## config.mk

```make
export PLATFORM = ihp-sg13g2
export DESIGN_NAME = snake_body
export DESIGN_NICKNAME = d
export VERILOG_FILES = /design/src/rtl/snake_pkg.sv /design/src/rtl/snake_body_seg_hit_cmp.sv /design/src/rtl/snake_body.sv
export SDC_FILE = /design/constraint.sdc
export NUM_CORES = 2
export LEC_CHECK = 0
export BUFFER_PORTS_ARGS = -buffer_cell sg13g2_buf_2
export CAP_MARGIN = 5
export CORE_ASPECT_RATIO = 0.5
export CORE_MARGIN = 18
export CORE_UTILIZATION = 60
export CTS_CLUSTER_SIZE = 7
export DETAILED_ROUTE_END_ITERATION = 7
export PLACE_DENSITY_LB_ADDON = 0.2
export SYNTH_ARGS = -nofsm -noshare
export SYNTH_HDL_FRONTEND = slang
export SYNTH_SLANG_ARGS = --single-unit
```

## constraint.sdc

```tcl
create_clock -name vga_clk -period 3.55 [get_ports vga_clk]
set_input_delay 0.71 -clock vga_clk [delete_from_list [all_inputs] [get_ports vga_clk]]
set_output_delay 0.71 -clock vga_clk [all_outputs]
set_load 0.02 [all_outputs]
```

## src/rtl/snake_pkg.sv

```systemverilog
// Shared configuration and types for the snake segment buffer.
package snake_pkg;
    localparam int COORD_W  = 10;
    localparam int SEG_SIZE = 20;
    localparam int MAX_LEN  = 16;
    localparam int INIT_LEN = 3;
    localparam int LEN_W    = $clog2(MAX_LEN + 1);
    localparam int IDX_W    = $clog2(MAX_LEN);
    localparam int START_X  = 20;
    localparam int START_Y  = 20;

    typedef enum logic [1:0] {IDLE, SCAN, HIT} state_e;

    typedef struct packed {
        logic [COORD_W-1:0] x;
        logic [COORD_W-1:0] y;
    } seg_t;
endpackage

```

## src/rtl/snake_body_seg_hit_cmp.sv

```systemverilog
// Combinational rectangle test of one segment against the raster position.
module seg_hit_cmp
    import snake_pkg::*;
(
    input  seg_t               seg,
    input  logic [COORD_W-1:0] x_count,
    input  logic [COORD_W-1:0] y_count,
    output logic               hit
);
    logic [COORD_W:0] x_end;
    logic [COORD_W:0] y_end;

    // One extra bit so segments near the coordinate limit do not wrap.
    assign x_end = {1'b0, seg.x} + (COORD_W+1)'(SEG_SIZE);
    assign y_end = {1'b0, seg.y} + (COORD_W+1)'(SEG_SIZE);

    assign hit = (x_count > seg.x) && ({1'b0, x_count} < x_end) &&
                 (y_count > seg.y) && ({1'b0, y_count} < y_end);
endmodule

```

## src/rtl/snake_body.sv

```systemverilog
// Snake segment shift buffer with per-step self-collision scan and registered body pixel.
module snake_body
    import snake_pkg::*;
(
    input  logic               vga_clk,
    input  logic               reset,
    input  logic               step,
    input  logic [COORD_W-1:0] head_x,
    input  logic [COORD_W-1:0] head_y,
    input  logic               grow,
    input  logic               clear,
    input  logic [COORD_W-1:0] x_count,
    input  logic [COORD_W-1:0] y_count,
    output logic               body_pix,
    output logic [LEN_W-1:0]   length,
    output logic               self_hit,
    output logic               busy
);
    seg_t             seg_q [MAX_LEN];
    seg_t             seg_d [MAX_LEN];
    logic [LEN_W-1:0] fill_q, fill_d;
    logic [LEN_W-1:0] length_q, length_d;
    logic             grow_pend_q, grow_pend_d;
    logic             body_pix_q, body_pix_d;
    logic [MAX_LEN-1:1] hit;
    logic [LEN_W-1:0] lim;
    logic             accept;

    state_e           state_q;
    logic [LEN_W-1:0] idx_q;
    logic             self_hit_q;
    logic             busy_q;

    for (genvar g = 1; g < MAX_LEN; g++) begin : g_cmp
        seg_hit_cmp u_cmp (
            .seg     (seg_q[g]),
            .x_count (x_count),
            .y_count (y_count),
            .hit     (hit[g])
        );
    end

    assign accept = step && (state_q == IDLE) && !clear;
    assign lim    = (fill_q < length_q) ? fill_q : length_q;

    always_comb begin
        seg_d       = seg_q;
        fill_d      = fill_q;
        length_d    = length_q;
        grow_pend_d = grow_pend_q | grow;
        body_pix_d  = 1'b0;
        for (int i = 1; i < MAX_LEN; i++) begin
            if (hit[i] && (LEN_W'(i) < length_q) && (LEN_W'(i) < fill_q))
                body_pix_d = 1'b1;
        end
        if (clear) begin
            fill_d      = '0;
            length_d    = LEN_W'(INIT_LEN);
            grow_pend_d = 1'b0;
            body_pix_d  = 1'b0;
        end else if (accept) begin
            for (int i = 1; i < MAX_LEN; i++) seg_d[i] = seg_q[i-1];
            seg_d[0] = '{x: head_x, y: head_y};
            if (fill_q != LEN_W'(MAX_LEN)) fill_d = fill_q + 1'b1;
            // Growth requested at full length is dropped, not deferred.
            if ((grow_pend_q || grow) && (length_q < LEN_W'(MAX_LEN)))
                length_d = length_q + 1'b1;
            grow_pend_d = 1'b0;
        end
    end

    always_ff @(posedge vga_clk) begin
        if (!reset) begin
            for (int i = 0; i < MAX_LEN; i++) seg_q[i] <= '0;
            fill_q      <= '0;
            length_q    <= LEN_W'(INIT_LEN);
            grow_pend_q <= 1'b0;
            body_pix_q  <= 1'b0;
        end else begin
            seg_q       <= seg_d;
            fill_q      <= fill_d;
            length_q    <= length_d;
            grow_pend_q <= grow_pend_d;
            body_pix_q  <= body_pix_d;
        end
    end

    always_ff @(posedge vga_clk) begin
        if (!reset || clear) begin
            state_q    <= IDLE;
            idx_q      <= '0;
            self_hit_q <= 1'b0;
            busy_q     <= 1'b0;
        end else begin
            case (state_q)
                IDLE: begin
                    self_hit_q <= 1'b0;
                    if (step) begin
                        state_q <= SCAN;
                        idx_q   <= LEN_W'(1);
                        busy_q  <= 1'b1;
                    end
                end
                SCAN: begin
                    if (idx_q >= lim) begin
                        state_q <= IDLE;
                        busy_q  <= 1'b0;
                    end else if (seg_q[idx_q[IDX_W-1:0]] == seg_q[0]) begin
                        state_q    <= HIT;
                        self_hit_q <= 1'b1;
                    end else begin
                        idx_q <= idx_q + 1'b1;
                    end
                end
                HIT: begin
                    state_q    <= IDLE;
                    self_hit_q <= 1'b0;
                    busy_q     <= 1'b0;
                end
                default: begin
                    state_q    <= IDLE;
                    self_hit_q <= 1'b0;
                    busy_q     <= 1'b0;
                end
            endcase
        end
    end

    assign body_pix = body_pix_q;
    assign length   = length_q;
    assign self_hit = self_hit_q;
    assign busy     = busy_q;
endmodule

```

# After elaboration in Yosys (flattened, before gate mapping)
# Index checks and enable logic that the tools add are counted.
[totals] latchBits=0 memories=0 register_bits=341 rom_bits=0 out_inout_bits=8 ram_bits=0 word_cells=305 input_bits=45
[classes] add_sub_neg=33 n_lt_le_gt_ge=94 shift=0 mux=30 div_mod_pow=0 multipliers=0 n_bitwise=6 n_reduce_logical=94 eq_ne=8
[op_table] operator="$add A10 B5 Y11 const B" n=30
[op_table] operator="$lt A10 B11 Y1" n=30
[op_table] operator="$gt A10 B10 Y1" n=30
[op_table] operator="$bmux W20 S4" n=1
[op_table] operator="$lt A4 B5 Y1 const A" n=16
[op_table] operator="$logic_and A1 B1 Y1" n=78
[op_table] operator="$lt A3 B5 Y1 const A" n=8
[op_table] operator="$mux W20" n=2
[op_table] operator="$eq A20 B20 Y1" n=1
[op_table] operator="$lt A2 B5 Y1 const A" n=4
[op_table] operator="$mux W5" n=4
[op_table] operator="$mux W1" n=17
[op_table] operator="$add A5 B1 Y5 const B" n=3
[op_table] operator="$reduce_and A2 Y1" n=6
[op_table] operator="$lt A1 B5 Y1 const A" n=2
[op_table] operator="$pmux W5 S2" n=1
[op_table] operator="$ne A2 B2 Y1 const B" n=4
[op_table] operator="$mux W2" n=3
[op_table] operator="$ge A5 B5 Y1" n=1
[op_table] operator="$ge A5 B5 Y1 const B" n=1
[op_table] operator="$lt A5 B5 Y1" n=1
[op_table] operator="$lt A5 B5 Y1 const B" n=1
[op_table] operator="$ne A5 B5 Y1 const B" n=1
[op_table] operator="$not A4 Y5" n=1
[op_table] operator="other kinds (13)" n=19

# Depth between registers and ports, before layout
[logic_depth] ltp_word=22 mapped_depth=16 ltp_nobuf=11

# Hierarchy
# From an unflattened synthesis, not the netlist that was laid out.
[hier_totals] cells_unflattened=4246 hier_area_um2=59756.4
[modules_own_cells] mod="snake_body" cells_each=1621 seq_area_each_um2=16705.2 area_per_inst_um2=33524.1 n_inst=1
[modules_own_cells] mod="seg_hit_cmp" cells_each=175 seq_area_each_um2=0.0 area_per_inst_um2=1748.8 n_inst=15

# Worst setup path after synthesis
# OpenSTA, ideal clock, no wires.
[synth_path] kind="input -> register" from="input x_count[0]" to="register body_pix_q, in the netlist body_pix" required_ns=3.425 arrival_ns=2.071 n_path_buf=3 setup_ns=0.125 stages=14 path_slack_ns=1.354 cell_sequence="buf_2 > buf_8 > nor2b_1 > a21oi_1 > buf_2 > nand3_1 > a221oi_1 > a22oi_1 > or4_1 > and4_1 > a22oi_1 > nand4_1 > nor4_1 > o21ai_1"
[synth_via] elab_chain_len=21 word_cells_on_any_way=120 classes_between="order compare (30); mux (15); reduce/logical (75)"
[synth_lines] item="from (decl)" line_no="snake_body.sv:12" text="input logic [COORD_W-1:0] x_count,"
[synth_lines] item="$lt A10 B11 Y1 or $gt A10 B10 Y1 (tied branches)" line_no="snake_body_seg_hit_cmp.sv:17" text="assign hit = (x_count > seg.x) && ({1'b0, x_count} < x_end) &&"
[synth_lines] item="$logic_and A1 B1 Y1 (2 in series)" line_no="snake_body_seg_hit_cmp.sv:17"
[synth_lines] item="$logic_and A1 B1 Y1" line_no="snake_body_seg_hit_cmp.sv:18" text="(y_count > seg.y) && ({1'b0, y_count} < y_end);"
[synth_lines] item="$logic_and A1 B1 Y1 (2 in series)" line_no="snake_body.sv:53" text="if (hit[i] && (LEN_W'(i) < length_q) && (LEN_W'(i) < fill_q))"
[synth_lines] item="$mux W1 (14 in series)" line_no="snake_body.sv:53"
[synth_lines] item="$mux W1 (*)" line_no="snake_body.sv:53"
[synth_lines] item="to (signal assigned)" line_no="snake_body.sv:84" text="body_pix_q <= body_pix_d;"
[synth_lines] item="to (decl)" line_no="snake_body.sv:24" text="logic body_pix_q, body_pix_d;"
# Every way passes the cells marked *; elsewhere a longest branch is shown, timed or not.
# A chain may end at the register's enable or synchronous reset.

# Worst setup path after layout
[layout_path] from="input x_count[8]" to="register body_pix_q, in the netlist body_pix"
# The elaborated chain is that of the path after synthesis.

==> results_dict.tcl <==
set metrics [dict create \
    p_comb_frac 0.098 \
    die_area_mm2 0.131 \
    vias 35400 \
    vias_per_cell 6.98 \
    hpwl_um 136000 \
    power_frac_seq 0.512 \
    root_buffer "buf_16" \
    core_area_mm2 0.104 \
    arrival_ps 3370 \
    wl_per_cell_um 32.9 \
    ys_seq_area_frac 0.265 \
    rows 60 \
    wl_metal3_um 84600 \
    htree_levels 3 \
    worst_setup_path_end_kind "register" \
    placed_cell_area_mm2 0.0631 \
    insertedDiodeCount 0 \
    first_global_vias 33800 \
    grt.overflow.total 0 \
    place_congestion 0.621 \
    r2r_start "idx_q[0]$_SDFFE_PP0P_" \
    wl_metal2_um 68100 \
    r2r_cells 12 \
    drv_fanout 0 \
    status "finished, final reports clean" \
    timing.final.crit_share 0.899 \
    tightestPinTransition_ps 797 \
    synth.distinct_cells 42 \
    hold_viol_final 0 \
    post_cts_resized 0 \
    fp.dieW_um 494 \
    clk_latency_ps 300 \
    synth_area_mm2 0.0631 \
    drtIter0Drc 3062 \
    crit_required_ps 3730 \
    power_mw 10.3 \
    antenna_found_initial 0 \
    drc 0 \
    p_per_area_mw_per_mm2 155 \
    cts_tree "built" \
    dr.pass1.iters 5 \
    cts_buffers 58 \
    drive_above_1_share 0.0365 \
    reg2reg_setup_slack_ps 450 \
    power_switching_mw 2.01 \
    io_pins 53 \
    synthFlopType "dfrbpq_1" \
    relSlewSlack 0.682 \
    switching_share 0.195 \
    r2r-end "idx_q[0]$_SDFFE_PP0P_" \
    cts.sinks 341 \
    taps 0 \
    p_leak_nw 2670 \
    setup-tns-final_ps 0 \
    worstHoldPathCells 2 \
    start_util 0.607 \
    area_growth_pct 4.68 \
    fmax_mhz 313 \
    setup_viol 0 \
    hp-class "register to register" \
    path_clk_slew_ps 30 \
    maxCapViolations 0 \
    critical_path.max_fanout 8 \
    ctsHoldBuffers 0 \
    fin_area_mm2 0.0660 \
    wl_metal4_um 12400 \
    critPathKind "input pin to register" \
    timing.final.crit_period_ps 3190 \
    grtUsageTotal 0.159 \
    grt_max_degree 9 \
    holdPathEnd "self_hit$_SDFFE_PP0P_" \
    hp-start "self_hit$_SDFFE_PP0P_" \
    start_kind "input pin" \
    synth.avg_cell_area_um2 13.1 \
    finClkSkew_ps 13.1 \
    grt_setup_unrepaired "no" \
    drv_slew 0 \
    intPower_mw 8.26 \
    cts_max_path_buffers 3 \
    totalWireLength_um 167000 \
    vdd_drop_max_v 0.00495 \
    ant_nets 0 \
    die_y_um 265 \
    nFillCells 5538 \
    syn_inst 4812 \
    cts_setup_buffers 0 \
    finalNetCount 5107 \
    portBuffers 52 \
    clkPwrFrac 0.390 \
    grt_pass1_wl_um 244000 \
    ys_ff_latch 341 \
    register_area_mm2 0.0167 \
    yosysWarnings 1 \
    multi_input_area_mm2 0.0389 \
]
[per-stage QoR]
step                hold WS (ps)  setup WS, ps  std cells  utilization
detailed placement           295           120       5002        0.607
finish                       299           358       5068        0.636
global route                 330           331       5068        0.636
global placement             293           105       5002        0.607
floorplan                    277          1350       5152            -
CTS                          304           486       5068        0.636
[Yosys cell counts, drive strengths merged, types with 17 or more instances]
cell type  instances  area [µm²]
inv              134         749
nand3            121        1100
a22oi             84         911
nor2b            192        1760
nand2            463        3360
mux2             223        4050
nand3b            29         368
buf              705        6720
mux4              87        3310
dfrbpq           341       16700
a221oi           124        1800
nor3              75         688
and3              17         216
a21oi            289        2650
xnor2             87        1260
nand4             87         947
xor2              70        1020
nor4              87        1020
o21ai            549        4980
a21o              79        1000
nor2             298        2170
and2             374        3390
nand2b           230        2100
or2               33         301
[how the worst max path moves through the flow]
stage / from / to / slack, ps
global route: idx_q[1]$_SDFFE_PP0P_ / idx_q[1]$_SDFFE_PP0P_ / 330
global placement: x_count[7] / body_pix$_SDFF_PP0_ / 110
floorplan: x_count[0] / body_pix$_SDFF_PP0_ / 1350
CTS: idx_q[1]$_SDFFE_PP0P_ / idx_q[0]$_SDFFE_PP0P_ / 490
detailed placement: x_count[8] / body_pix$_SDFF_PP0_ / 120
finish: x_count[8] / body_pix$_SDFF_PP0_ / 360
[metal layers]
metal   track usage  part of all wire
Metal2        0.336              0.41
Metal3        0.292              0.51
Metal4      0.00919             0.074
Metal5      0.00401             0.010
[layout make-up]
cell class / count / area share
clock inverter: 1 / 0.000110
clock buffer: 65 / 0.0447
timing repair buffer: 555 / 0.0643
tie: 341 / 0.0375
inverter: 134 / 0.0114
multi-input combinational: 3631 / 0.589
sequential: 341 / 0.253
[power by group through the flow]
| stage | sequential [mW] | combinational, mW | clock, mW |
|---|---|---|---|
| 2_1_floorplan | 5.27 | 0.753 | 0 |
| 3_3_place_gp | 5.29 | 0.944 | 0 |
| 3_5_place_dp | 5.29 | 0.961 | 0 |
| 4_1_cts | 5.25 | 0.967 | 3.99 |
| 5_1_grt | 5.25 | 1.08 | 4.15 |
| 6_report | 5.25 | 1.01 | 4.00 |
[critical path, stage by stage]
cell      delay [ps]
buf_2            110
buf_1            150
buf_1            180
nand2b_1         100
nand2_1          110
nor4_1           240
nand4_1          270
nor4_1           450
or4_1            240
or4_1            160
nand4_1          250
nor4_1           310
o21ai_1           90
[placed cells by master, fill, tap and decap left out, types with 7 or more instances in the layout]
| master | synthesis | routed |
|---|---|---|
| and2_1 | 374 | 374 |
| nor2_1 | 295 | 295 |
| a22oi_1 | 84 | 84 |
| xor2_1 | 70 | 70 |
| inv_1 | 127 | 127 |
| nor2b_1 | 187 | 187 |
| a221oi_1 | 124 | 124 |
| and4_1 | 11 | 11 |
| o21ai_1 | 549 | 549 |
| nor3_1 | 74 | 74 |
| or4_1 | 11 | 11 |
| or3_1 | 11 | 11 |
| nand2_1 | 463 | 463 |
| nor4_1 | 80 | 80 |
| buf_2 | 182 | 78 |
| mux2_1 | 223 | 223 |
| and3_1 | 16 | 16 |
| a21oi_1 | 284 | 284 |
| nand4_1 | 87 | 87 |
| nand2b_1 | 227 | 227 |
| xnor2_1 | 87 | 87 |
| tiehi | 1 | 341 |
| dfrbpq_1 | 341 | 341 |
| buf_16 | 2 | 65 |
| or2_1 | 32 | 32 |
| mux4_1 | 87 | 87 |
| nor4_2 | 7 | 7 |
| nand3_1 | 121 | 121 |
| nand3b_1 | 29 | 29 |
| a21o_1 | 79 | 79 |
| buf_1 | 409 | 469 |
[state kept, by name, indices dropped and copies added, names as in the netlist]
register and flops:
body_pix 1, fill_q 5, idx_q 5, grow_pend_q 1, state_q 2, seg_q 320
self_hit 1, length 5, busy 1
[kinds of logic (layout without fill, tap and decap cells)]
family                    after synthesis  count (layout)  share of synthesized area
and+or+nand+nor                      2039            2039                      0.284
buffers and inverters                 839             755                      0.118
muxes                                 310             310                      0.117
xor gates and xnor gates              157             157                     0.0361
DFF                                   341             341                      0.265
AOI/OAI and AO/OA                    1125            1125                      0.180
other                                   1             341                   0.000115
(Power assumes the default switching activity.)
